<file path="src/rtl/alu_sequencer_if.sv">
// Instruction handshake and ALU drive/return bus of the Salamander-4 execute core.
// The slave modport is the sequencer side; the master modport is the instruction source / ALU side.
interface alu_sequencer_if #(
   parameter int SIZE = 8
);
   localparam int INSTR_W = SIZE + 8;

   logic               instr_valid;
   logic               instr_ready;
   logic [INSTR_W-1:0] instr;
   logic               alu_ce;
   logic [3:0]         alu_op_code;
   logic [SIZE-1:0]    alu_left;
   logic [SIZE-1:0]    alu_right;
   logic               alu_carry_in;
   logic [SIZE-1:0]    alu_op_out;
   logic               alu_carry_out;

   modport slave (
      input  instr_valid, instr, alu_op_out, alu_carry_out,
      output instr_ready, alu_ce, alu_op_code, alu_left, alu_right, alu_carry_in
   );

   modport master (
      output instr_valid, instr, alu_op_out, alu_carry_out,
      input  instr_ready, alu_ce, alu_op_code, alu_left, alu_right, alu_carry_in
   );
endinterface

</file>
<file path="src/rtl/alu_sequencer.sv">
// Execute/write-back sequencer: IDLE -> EXEC -> WB per instruction, 4-entry register file, carry flag.
// Optional macro ALU_SEQ_CARRY_CHAIN_EN feeds carry_flag into alu_carry_in for carry-producing ops.
module alu_sequencer #(
   parameter int SIZE = 8
) (
   input  logic            clk,
   input  logic            rstn,
   alu_sequencer_if.slave  bus,
   output logic            st_valid,
   output logic [SIZE-1:0] st_data,
   output logic            done,
   output logic            err,
   output logic            carry_flag,
   input  logic [1:0]      dbg_sel,
   output logic [SIZE-1:0] dbg_data
);
   localparam int INSTR_W = SIZE + 8;

   localparam logic [3:0] OP_ADD = 4'd0;
   localparam logic [3:0] OP_SUB = 4'd1;
   localparam logic [3:0] OP_NOT = 4'd5;
   localparam logic [3:0] OP_LD  = 4'd6;
   localparam logic [3:0] OP_ST  = 4'd7;
   localparam logic [3:0] OP_INC = 4'd8;
   localparam logic [3:0] OP_DEC = 4'd9;
   localparam logic [3:0] OP_SHL = 4'd10;
   localparam logic [3:0] OP_SHR = 4'd11;

   typedef enum logic [1:0] {IDLE, EXEC, WB} state_t;

   state_t                  state_q, state_d;
   logic [INSTR_W-1:0]      instr_q, instr_d;
   logic [3:0][SIZE-1:0]    regs_q, regs_d;
   logic                    carry_q, carry_d;
   logic                    ready_q, ready_d;

   logic [3:0]      op;
   logic [1:0]      rd, rs;
   logic [SIZE-1:0] imm;
   logic            is_alu, is_carry_op, is_rsvd;

   assign op  = instr_q[SIZE+7:SIZE+4];
   assign rd  = instr_q[SIZE+3:SIZE+2];
   assign rs  = instr_q[SIZE+1:SIZE];
   assign imm = instr_q[SIZE-1:0];

   assign is_alu      = (op <= OP_NOT) || ((op >= OP_INC) && (op <= OP_SHR));
   assign is_carry_op = (op == OP_ADD) || (op == OP_SUB) || ((op >= OP_INC) && (op <= OP_SHR));
   assign is_rsvd     = (op > OP_SHR);

   assign bus.instr_ready = ready_q;
   assign carry_flag      = carry_q;
   assign dbg_data        = regs_q[dbg_sel];

   always_comb begin
      state_d          = state_q;
      instr_d          = instr_q;
      regs_d           = regs_q;
      carry_d          = carry_q;
      bus.alu_ce       = 1'b0;
      bus.alu_op_code  = 4'd0;
      bus.alu_left     = '0;
      bus.alu_right    = '0;
      bus.alu_carry_in = 1'b0;
      done             = 1'b0;
      err              = 1'b0;
      st_valid         = 1'b0;
      st_data          = '0;
      case (state_q)
         IDLE: begin
            if (bus.instr_valid && ready_q) begin
               instr_d = bus.instr;
               state_d = EXEC;
            end
         end
         EXEC: begin
            state_d = WB;
            if (is_alu) begin
               bus.alu_ce      = 1'b1;
               bus.alu_op_code = op;
               bus.alu_left    = regs_q[rd];
               bus.alu_right   = regs_q[rs];
`ifdef ALU_SEQ_CARRY_CHAIN_EN
               if (is_carry_op) bus.alu_carry_in = carry_q;
`endif
               regs_d[rd] = bus.alu_op_out;
               if (is_carry_op) carry_d = bus.alu_carry_out;
            end else if (op == OP_LD) begin
               regs_d[rd] = imm;
            end
         end
         WB: begin
            state_d = IDLE;
            done    = 1'b1;
            err     = is_rsvd;
            // Store data comes straight from the file; no write happens in WB so it is stable.
            if (op == OP_ST) begin
               st_valid = 1'b1;
               st_data  = regs_q[rs];
            end
         end
         default: state_d = IDLE;
      endcase
   end

   // Ready is registered so it stays low through the first edge after reset release.
   assign ready_d = (state_d == IDLE);

   always_ff @(posedge clk or negedge rstn) begin
      if (!rstn) begin
         state_q <= IDLE;
         instr_q <= '0;
         regs_q  <= '0;
         carry_q <= 1'b0;
         ready_q <= 1'b0;
      end else begin
         state_q <= state_d;
         instr_q <= instr_d;
         regs_q  <= regs_d;
         carry_q <= carry_d;
         ready_q <= ready_d;
      end
   end
endmodule

</file>
<file path="src/flat_wrapper.sv">
// flat-port wrapper written by rule: the top's interface ports become plain ports
module alu_sequencer_flat 
#(
   parameter int SIZE = 8
)
  (clk, rstn, st_valid, st_data, done, err, carry_flag, dbg_sel, dbg_data, bus_instr_valid, bus_instr, bus_alu_op_out, bus_alu_carry_out, bus_instr_ready, bus_alu_ce, bus_alu_op_code, bus_alu_left, bus_alu_right, bus_alu_carry_in);
  alu_sequencer_if #(.SIZE(SIZE)) bus_i ();
  input  logic clk;
  input  logic rstn;
  output logic st_valid;
  output logic [SIZE-1:0] st_data;
  output logic done;
  output logic err;
  output logic carry_flag;
  input  logic [1:0] dbg_sel;
  output logic [SIZE-1:0] dbg_data;
  input wire logic [$bits(bus_i.instr_valid)-1:0] bus_instr_valid;
  input wire logic [$bits(bus_i.instr)-1:0] bus_instr;
  input wire logic [$bits(bus_i.alu_op_out)-1:0] bus_alu_op_out;
  input wire logic [$bits(bus_i.alu_carry_out)-1:0] bus_alu_carry_out;
  output wire logic [$bits(bus_i.instr_ready)-1:0] bus_instr_ready;
  output wire logic [$bits(bus_i.alu_ce)-1:0] bus_alu_ce;
  output wire logic [$bits(bus_i.alu_op_code)-1:0] bus_alu_op_code;
  output wire logic [$bits(bus_i.alu_left)-1:0] bus_alu_left;
  output wire logic [$bits(bus_i.alu_right)-1:0] bus_alu_right;
  output wire logic [$bits(bus_i.alu_carry_in)-1:0] bus_alu_carry_in;
  assign bus_i.instr_valid = bus_instr_valid;
  assign bus_i.instr = bus_instr;
  assign bus_i.alu_op_out = bus_alu_op_out;
  assign bus_i.alu_carry_out = bus_alu_carry_out;
  assign bus_instr_ready = bus_i.instr_ready;
  assign bus_alu_ce = bus_i.alu_ce;
  assign bus_alu_op_code = bus_i.alu_op_code;
  assign bus_alu_left = bus_i.alu_left;
  assign bus_alu_right = bus_i.alu_right;
  assign bus_alu_carry_in = bus_i.alu_carry_in;
  alu_sequencer #(.SIZE(SIZE)) u_core (.clk(clk), .rstn(rstn), .bus(bus_i), .st_valid(st_valid), .st_data(st_data), .done(done), .err(err), .carry_flag(carry_flag), .dbg_sel(dbg_sel), .dbg_data(dbg_data));
endmodule
</file>
<file path="config.mk">
export PLATFORM = asap7
export DESIGN_NAME = alu_sequencer_flat
export DESIGN_NICKNAME = d
export VERILOG_FILES = /design/src/rtl/alu_sequencer_if.sv /design/src/rtl/alu_sequencer.sv /design/src/flat_wrapper.sv
export SDC_FILE = /design/constraint.sdc
export NUM_CORES = 1
export LEC_CHECK = 0
export ABC_AREA = 0
export BUFFER_PORTS_ARGS = -buffer_cell BUFx2_ASAP7_75t_R
export CORE_MARGIN = 1
export CORE_UTILIZATION = 48
export CORNER = BC
export CTS_CLUSTER_DIAMETER = 50
export DETAILED_ROUTE_END_ITERATION = 12
export PLACE_DENSITY = 0.79
export SYNTH_ARGS = -nofsm -noshare
export SYNTH_HDL_FRONTEND = slang
export SYNTH_SLANG_ARGS = --single-unit
</file>
<file path="constraint.sdc">
# times in ps, capacitances in fF
create_clock -name clk -period 200 [get_ports clk]
set_clock_uncertainty 15 [all_clocks]
set_input_delay 10 -clock clk [delete_from_list [all_inputs] [get_ports clk]]
set_output_delay 10 -clock clk [all_outputs]
set_load 1 [all_outputs]
</file>
==> impl_metrics.ini, run 1 <==
[sta]
setup_viol = 62
rsz0062_at_grt = yes
hold_violations = 0
fin_ws_ps = -29.2
min_period_over_period = 1.15
tightestPinTransition_ps = 182
whs_ps = 6.76
final_max_slew_viol_count = 0
min_period_ps = 229
fmax_ghz = 4.36
slew_headroom = 0.431

[power]
combPwrFrac = 0.658
power_density_mw_per_mm2 = 43600
clock_power_share = 0.062
internal_power_uw = 1860
peakVddDrop_uv = 14000
p_sw_frac = 0.407
switchingPower_uw = 1280
p_seq_frac = 0.281
p_leak_uw = 0.0388

[detailed_routing]
wl_m2_um = 445
dr_wl_m4_um = 193
drt_iter0_drc = 70
wl_m3_um = 696
viasPerCell = 6.63
routed_wl_um = 1360
num_vias = 4689
wl_per_cell_um = 1.92
ant_nets = 0
dr.pass1.iters = 4
drcViolationCount = 0

[die]
start_util = 0.500
die_w_um = 12.3
die_area_um2 = 152
fp.dieH_um = 12.3
core-area_um2 = 102
rows = 37
io-pin-count = 73

[outcome]
status = complete, but fails checks
violations = negative setup slack

[job]
cap_violations = 0

[layout]
diodes = 0
final-seq-area_um2 = 19.7
final_area_um2 = 72.0
syn2layout_area_growth_pct = 40.4
nNetsFinal = 662
nFillCells = 490
multiInputGateArea_um2 = 27.9
drive_above_1_share = 0.496
post-route-util = 0.702

[setup_path]
r2r_cells = 7
critPathArrivalTime_ps = 204
worstPathMaxFanout = 17
rrSetupSlack_ps = -17
r2r-end = u_core.regs_q[14]
cp-start-kind = register
worstSetupStartpoint = u_core.instr_q[9]
end_kind = primary output
r2r-start = u_core.instr_q[14]
critPathRequiredTime_ps = 175
crit_type = register to primary output
cp-endpoint = st_data[4]

[yosys]
avgSynthCellArea_um2 = 0.127
netlist.area_leader.share = 0.385
ys_seq_elements = 52
synth_top_area_cell = DFFASRHQNx1
yosysWarnings = 1
synth_area_leaders = DFFASRHQNx1 38%, AO21x1 13%, OA21x2 7.6%
synth_seq_area_share = 0.385
netlist_area_um2 = 51.2
synth_cells = 402
yosysUniqueCellTypes = 26

[clock_network]
clock_sinks = 52
cts_tree = built
h-tree-depth = 2
cts.clk_slew.worst_paths_ps = 36
numCtsBuffers = 5
cts_buffer_depth = 2
ctsRootBufferMaster = BUFx2
clock_latency_ps = 43

[global_routing]
grt_max_degree = 53
grt_pass1_wl_um = 2070
grt_remaining_overflow = 0
track_usage = 0.105
grt_pass1_vias = 4297

[placement]
place_congestion = 0.570
port_buffers = 71
dp_hpwl_um = 844
place_area_um2 = 60.4

[min_path]
hp-class = input port to register
critical path, stage by stage, from the launching register on:
cell and delay [ps]:
DFFASRHQNx1 50, BUFx10 23, NAND2x1 8, OA211x2 26
AO21x1 18, AND2x2 15, BUFx2 13
cells in the mapped netlist:
master,number
NOR2x1,35
AND5x1,2
NOR3x1,1
BUFx6f,3
AOI211x1,8
OR3x1,10
OA21x2,38
TIEHIx1,1
NAND2x1,37
OA211x2,32
BUFx3,5
INVx1,39
BUFx2,23
AND3x1,4
TIELOx1,1
AND5x2,1
OR2x2,1
AND2x2,21
OR5x2,1
AND4x1,2
BUFx4f,1
OR4x1,1
OAI21x1,7
AO21x1,75
BUFx4,1
DFFASRHQNx1,52
power groups by stage:
| stage | Sequential, uW | Combinational [uW] | Clock (uW) |
|---|---|---|---|
| 6_report | 881 | 2060 | 194 |
| 5_1_grt | 890 | 2140 | 203 |
| 4_1_cts | 880 | 1880 | 195 |
| 3_5_place_dp | 897 | 1660 | 0 |
| 3_3_place_gp | 891 | 1630 | 0 |
| 2_1_floorplan | 860 | 1420 | 0 |
worst min path at each step:
stage                              to               from  cells after the start  slack, ps
2_1_floorplan  u_core.bus.instr_ready               rstn                      0        -22
3_3_place_gp        u_core.instr_q[7]       bus_instr[7]                      2         10
3_5_place_dp       u_core.instr_q[12]      bus_instr[12]                      2         10
4_1_cts             u_core.instr_q[0]       bus_instr[0]                      7          4
5_1_grt             u_core.regs_q[16]  bus_alu_op_out[0]                      5          5
6_report             u_core.regs_q[0]  bus_alu_op_out[0]                      5          7
flip-flops by register name, summed over array words and instances, names as in the netlist:
signal	flops
u_core.bus.instr_ready	1
u_core.regs_q	32
u_core.instr_q	16
u_core.carry_flag	1
u_core.state_q	2
cell families after synthesis:
family	after synthesis	share of synthesized area
buffers and inverters	72	0.0874
other	2	0.00171
DFF	52	0.385
and+or+nand+nor	116	0.206
AOI/OAI and AO/OA	160	0.320
what timing repair did:
| action | in CTS | in global routing |
|---|---|---|
| hold buffers | 86 | 0 |
| endpoints found under the hold margin | 101 | 0 |
| endpoints found under the setup margin | 56 | 62 |
| gates cloned | 4 | 5 |
| setup buffers | 8 | 9 |
| pin swaps | 5 | 16 |
| resized for setup | 29 | 36 |
final cells by class:
class | count | share of cell area
flip-flops and latches | 52 | 0.274
repair buffers | 204 | 0.241
tie cells | 53 | 0.0322
well taps | 74 | 0.0300
clock buffers | 6 | 0.00750
inverters | 39 | 0.0251
clock inverters | 2 | 0.00243
multi-input cells | 277 | 0.388
layout by cell type (no fill, tap or decap), drive strengths merged:
cell / count
BUF: 210
AO21: 75
DFFASRHQN: 52
TIEHI: 52
INV: 41
OA21: 38
NAND2: 37
NOR2: 35
OA211: 32
AND2: 21
OR3: 10
AOI211: 8
OAI21: 7
AND5: 4
AND3: 4
AND4: 2
OR4: 1
OR2: 1
NOR3: 1
OR5: 1
TIELO: 1
metal layers:
layer  global-route usage  part of all wire  vias up
M1                      -                 -     1775
M2                  0.234              0.33     2507
M3                  0.226              0.51      383
M4                 0.0307              0.14       24
M5                 0.0150             0.015        0
M6                      0                 0        0
M7                      0                 0        -
through the flow:
| stage | cells | total power [uW] | TNS (ps) | setup WS, ps |
|---|---|---|---|---|
| after floorplan | 453 | 2280 | 0 | 8.97 |
| after global placement | 587 | 2530 | 0 | 1.80 |
| after detailed placement | 587 | 2550 | -7.76 | -1.36 |
| after CTS | 693 | 2960 | -810 | -26.5 |
| after global routing | 707 | 3240 | -1349 | -35.7 |
| final | 707 | 3140 | -1072 | -29.2 |
Power figures use the tool's default switching activity.
==> run 2: changes to the inputs <==
--- a/config.mk
+++ b/config.mk
@@ -7,6 +7,7 @@
 export LEC_CHECK = 0
 export ABC_AREA = 0
 export BUFFER_PORTS_ARGS = -buffer_cell BUFx2_ASAP7_75t_R
+export CORE_ASPECT_RATIO = 0.9
 export CORE_MARGIN = 1
 export CORE_UTILIZATION = 48
 export CORNER = BC
==> run 2 against run 1 <==
Net effect: the flow still finishes with violations (negative setup slack); global-route usage grew 0.27 points; hold slack got worse by 1.8 ps; total power rose by 3.2%; cell area up 0.91%; critical path depth is the same; core utilization shrank 1.4 points; via count rose by 1.5%; final cell count up 0.14%; critical endpoint is now st_data[5]; largest cell class unchanged.
==> impl_metrics.ini, run 2 (synthesized netlist as in run 1, its figures left out) <==
[outcome]
status = complete, but fails checks
violations = negative setup slack

[layout]
post-route-util = 0.688
instances_no_fill = 708
top_regs = u_core.regs_q: 32 flops, u_core.instr_q: 16 flops, u_core.state_q: 2 flops
largest_register_ffs = 32
drive_above_1_share = 0.502
multiInputGateArea_um2 = 28.1
final-seq-area_um2 = 19.7
diodes = 0
syn2layout_area_growth_pct = 41.7
layout_commonest_cell = BUFx2
nFillCells = 474
largest_register = u_core.regs_q
nNetsFinal = 665
layout_common_cells = 143 x BUFx2, 74 x AO21x1, 52 x DFFASRHQNx1, 52 x TIEHIx1

[setup_path]
cp-start-kind = register
crit_type = register to primary output
critPathRequiredTime_ps = 175
worstPathMaxFanout = 33
end_kind = primary output
critPathArrivalTime_ps = 203

[clock_network]
numCtsBuffers = 5
cts_buffer_depth = 2
cts_tree = built
ctsRootBufferMaster = BUFx4
cts.clk_slew.worst_paths_ps = 23
clock_latency_ps = 45
h-tree-depth = 2
clock_sinks = 52

[detailed_routing]
routed_wl_um = 1390
drcViolationCount = 0
wl_per_cell_um = 1.96
ant_nets = 0
drt_iter0_drc = 72
dr.pass1.iters = 4
viasPerCell = 6.72
num_vias = 4760

[die]
start_util = 0.486
core-area_um2 = 106
io-pin-count = 73
fp.dieH_um = 11.8
die_area_um2 = 152
rows = 36
die_w_um = 12.9

[sta]
slew_headroom = 0.590
final_max_slew_viol_count = 0
min_period_ps = 228
min_period_over_period = 1.14
fin_ws_ps = -27.6
tns_ps = -1225
setup_viol = 62
fmax_ghz = 4.39
hold_violations = 0
tightestPinTransition_ps = 131
rsz0062_at_grt = yes

[global_routing]
grt_pass1_wl_um = 2110
grt_remaining_overflow = 0
grt_pass1_vias = 4236
grt_max_degree = 53
track_usage = 0.107

[placement]
dpl.cell_count = 587
dp_hpwl_um = 852
place_ws_ps = -1.36
place_congestion = 0.557
port_buffers = 71

[job]
cap_violations = 0

[min_path]
hp-class = input port to register

[power]
p_leak_uw = 0.0393
power_density_mw_per_mm2 = 44600
peakVddDrop_uv = 16500
[run 2: power by group]
group          internal, uW  switching, uW  total [uW]
Clock                   132            134         266
Sequential              684            196         880
Combinational          1120            972        2090
[run 2: path summary, 6_finish.rpt]
check,start,endpoint,slack [ps],cells after the start
setup / recovery,u_core.instr_q[9],st_data[5],-28,6
hold / removal,bus_instr_valid,u_core.state_q[0],5,5
setup reg to reg,u_core.instr_q[13],u_core.regs_q[22],-25,7
hold reg to reg,u_core.carry_flag,u_core.carry_flag,35,2
max in group asynchronous,rstn,u_core.regs_q[13],127,5
min in group asynchronous,rstn,u_core.instr_q[12],5,5
[run 2: what timing repair did]
item	4_1_cts	5_1_grt
hold buffers	85	1
cloned	5	1
endpoints found under the setup margin	45	64
gates resized for setup	45	15
setup buffers	13	8
pin swaps	29	10
hold endpoints to repair	97	4
[run 2: critical path, cell delays in order (launching register included)]
cell and delay (ps):
DFFASRHQNx1 45, BUFx10 24, NAND2x1 8, OA211x2 26, AO21x1 18, AND2x2 14, BUFx2 13
[run 2: layout make-up]
cell class | count | area share
multi-input combinational | 277 | 0.387
sequential | 52 | 0.271
timing repair buffer | 207 | 0.242
tie | 53 | 0.0319
tap | 72 | 0.0289
inverter | 39 | 0.0245
clock buffer | 7 | 0.0135
clock inverter | 1 | 0.00141
[run 2: stage by stage]
step,cell area (um2),power [uW],hold slack [ps]
floorplan,53.5,2280,-21.9
global placement,60.5,2530,9.66
detailed placement,60.5,2570,9.97
CTS,71.0,3100,0.617
global route,72.6,3330,5.06
finish,72.6,3240,5.00
[run 2: layer usage]
metal | vias up | GRT usage | wire [um]
M6 | 0 | 0 | 0
M7 | - | 0 | 0
M2 | 2584 | 0.243 | 491
M5 | 0 | 0.0151 | 17
M1 | 1781 | - | -
M3 | 365 | 0.227 | 700
M4 | 30 | 0.0357 | 179
==> run 3: changes to the inputs <==
--- a/config.mk
+++ b/config.mk
@@ -9,11 +9,11 @@
 export BUFFER_PORTS_ARGS = -buffer_cell BUFx2_ASAP7_75t_R
 export CORE_ASPECT_RATIO = 0.9
 export CORE_MARGIN = 1
-export CORE_UTILIZATION = 48
+export CORE_UTILIZATION = 40
 export CORNER = BC
-export CTS_CLUSTER_DIAMETER = 50
+export CTS_CLUSTER_DIAMETER = 10
 export DETAILED_ROUTE_END_ITERATION = 12
-export PLACE_DENSITY = 0.79
+export PLACE_DENSITY = 0.69
 export SYNTH_ARGS = -nofsm -noshare
 export SYNTH_HDL_FRONTEND = slang
 export SYNTH_SLANG_ARGS = --single-unit
==> run 3 against run 2 <==
Net effect: the run still ends with negative setup slack unresolved; final cell count grew 0.85%; critical path depth unchanged; largest cell class unchanged; maximum frequency is 0.32% higher; highest routed layer is now M6; hold slack improved by 1.5 ps; worst setup slack improved by 0.72 ps; first-iteration DRC count increased by 53%; clock-buffer cell count increased by 1; total power rose by 0.26%; combinational power barely moved.
==> impl_metrics.ini, run 3 (synthesized netlist as in run 1, its figures left out) <==
[outcome]
violations = negative setup slack
status = complete, but fails checks

[min_path]
hp-class = input port to register

[power]
power_density_mw_per_mm2 = 44400
peakVddDrop_uv = 11100
p_leak_uw = 0.0398

[setup_path]
cp-start-kind = register
critPathRequiredTime_ps = 175
critPathSlowestCell = DFFASRHQNx1
path_buf_inv = 2
slowest_delay_ps = 45
end_kind = primary output
cp_top_family = compound AO/OA/AOI/OAI gates
worstPathMaxFanout = 33
crit_type = register to primary output
crit_chain = BUFx10, NAND2x1, OA211x2, AO21x1, AND2x2, BUFx2
rrSetupSlack_ps = -22
critPathArrivalTime_ps = 202

[clock_network]
cts_buffer_depth = 2
cts.clk_slew.worst_paths_ps = 22
numCtsBuffers = 5
h-tree-depth = 2
ctsRootBufferMaster = BUFx4
cts_tree = built
clock_sinks = 52
clock_latency_ps = 44

[sta]
rsz0062_at_grt = yes
min_period_ps = 227
tightestPinTransition_ps = 170
hold_violations = 0
setup_viol = 62
final_max_slew_viol_count = 0
min_period_over_period = 1.13
slew_headroom = 0.469
fin_ws_ps = -26.9
fmax_ghz = 4.41

[layout]
layout_commonest_cell = BUFx2
largest_register = u_core.regs_q
syn2layout_area_growth_pct = 42.8
nFillCells = 594
drive_above_1_share = 0.503
largest_register_ffs = 32
layout_common_cells = 141 x BUFx2, 75 x AO21x1, 52 x DFFASRHQNx1, 52 x TIEHIx1, 40 x BUFx3
nNetsFinal = 665
final_area_um2 = 73.2
post-route-util = 0.585
diodes = 0
top_regs = u_core.regs_q: 32 flops, u_core.instr_q: 16 flops, u_core.state_q: 2 flops

[detailed_routing]
wl_per_cell_um = 1.92
routed_wl_um = 1370
ant_nets = 0
viasPerCell = 6.52
dr.pass1.iters = 4
drcViolationCount = 0
num_vias = 4657
drt_iter0_drc = 110

[die]
rows = 39
core-area_um2 = 125
die_area_um2 = 177
die_w_um = 13.9
start_util = 0.410
io-pin-count = 73
fp.dieH_um = 12.7

[placement]
port_buffers = 71
place_area_um2 = 60.6
place_congestion = 0.542
dp_hpwl_um = 861

[global_routing]
grt_remaining_overflow = 0
grt_max_degree = 53
track_usage = 0.0925
grt_pass1_wl_um = 2120
grt_pass1_vias = 4143

[job]
cap_violations = 0
==> run 3: changes by cell type in the layout (fill, tap and decap cells not counted), sizes merged <==
cell  delta
BUF      +1
INV      -1
==> run 3: power breakdown <==
group          internal [uW]  total [uW]  switching, uW
clock                    150         276            126
combinational           1130        2100            967
sequential               684         876            191
==> run 3: what timing repair did <==
action                     in CTS  in global routing
hold buffers                   85                  0
hold endpoints to repair       95                  0
gates resized for setup        45                 14
setup endpoints to repair      45                 63
gates cloned                    6                  1
setup buffers                  16                  6
pin swaps                      12                 10
==> run 3: path summary, 6_finish.rpt <==
path,startpoint,endpoint,cells after the start
min in group asynchronous,rstn,u_core.instr_q[12],5
max in group asynchronous,rstn,u_core.regs_q[18],5
hold / removal,bus_alu_op_out[4],u_core.regs_q[12],5
setup reg to reg,u_core.instr_q[14],u_core.regs_q[7],8
setup / recovery,u_core.instr_q[9],st_data[7],6
hold reg to reg,u_core.carry_flag,u_core.carry_flag,2
==> run 3: area by class of cell <==
cell class | instances | area (um2) | area share
multi-input combinational | 277 | 28.3 | 0.387
sequential | 52 | 19.7 | 0.269
timing repair buffer | 207 | 17.6 | 0.241
tie | 53 | 2.32 | 0.0317
tap | 78 | 2.27 | 0.0311
inverter | 39 | 1.78 | 0.0243
clock buffer | 8 | 1.15 | 0.0157
==> run 3: worst min-delay path, cell delays in order <==
cell	delay, ps
BUFx2	11
BUFx2	13
AO21x1	16
BUFx3	14
OA21x2	16
==> run 3: per-stage QoR <==
step	hold slack [ps]	setup WS [ps]	TNS, ps	instances	total power (uW)
after floorplan	-21.9	8.97	0	453	2280
after global placement	9.70	0.330	0	592	2540
after detailed placement	9.89	-4.18	-26.8	592	2570
after CTS	5.11	-22.8	-753	707	3150
after global routing	7.16	-29.9	-1334	714	3360
final	6.48	-26.9	-1024	714	3250
==> run 3: per-layer routing <==
| metal | routed length (um) | vias up | GRT usage | share of wire |
|---|---|---|---|---|
| M1 | - | 1780 | - | - |
| M2 | 549 | 2525 | 0.231 | 0.40 |
| M3 | 645 | 325 | 0.182 | 0.47 |
| M4 | 156 | 25 | 0.0260 | 0.11 |
| M5 | 16 | 2 | 0.0119 | 0.012 |
| M6 | 1 | 0 | 0 | 0.00073 |
| M7 | 0 | - | 0 | 0 |
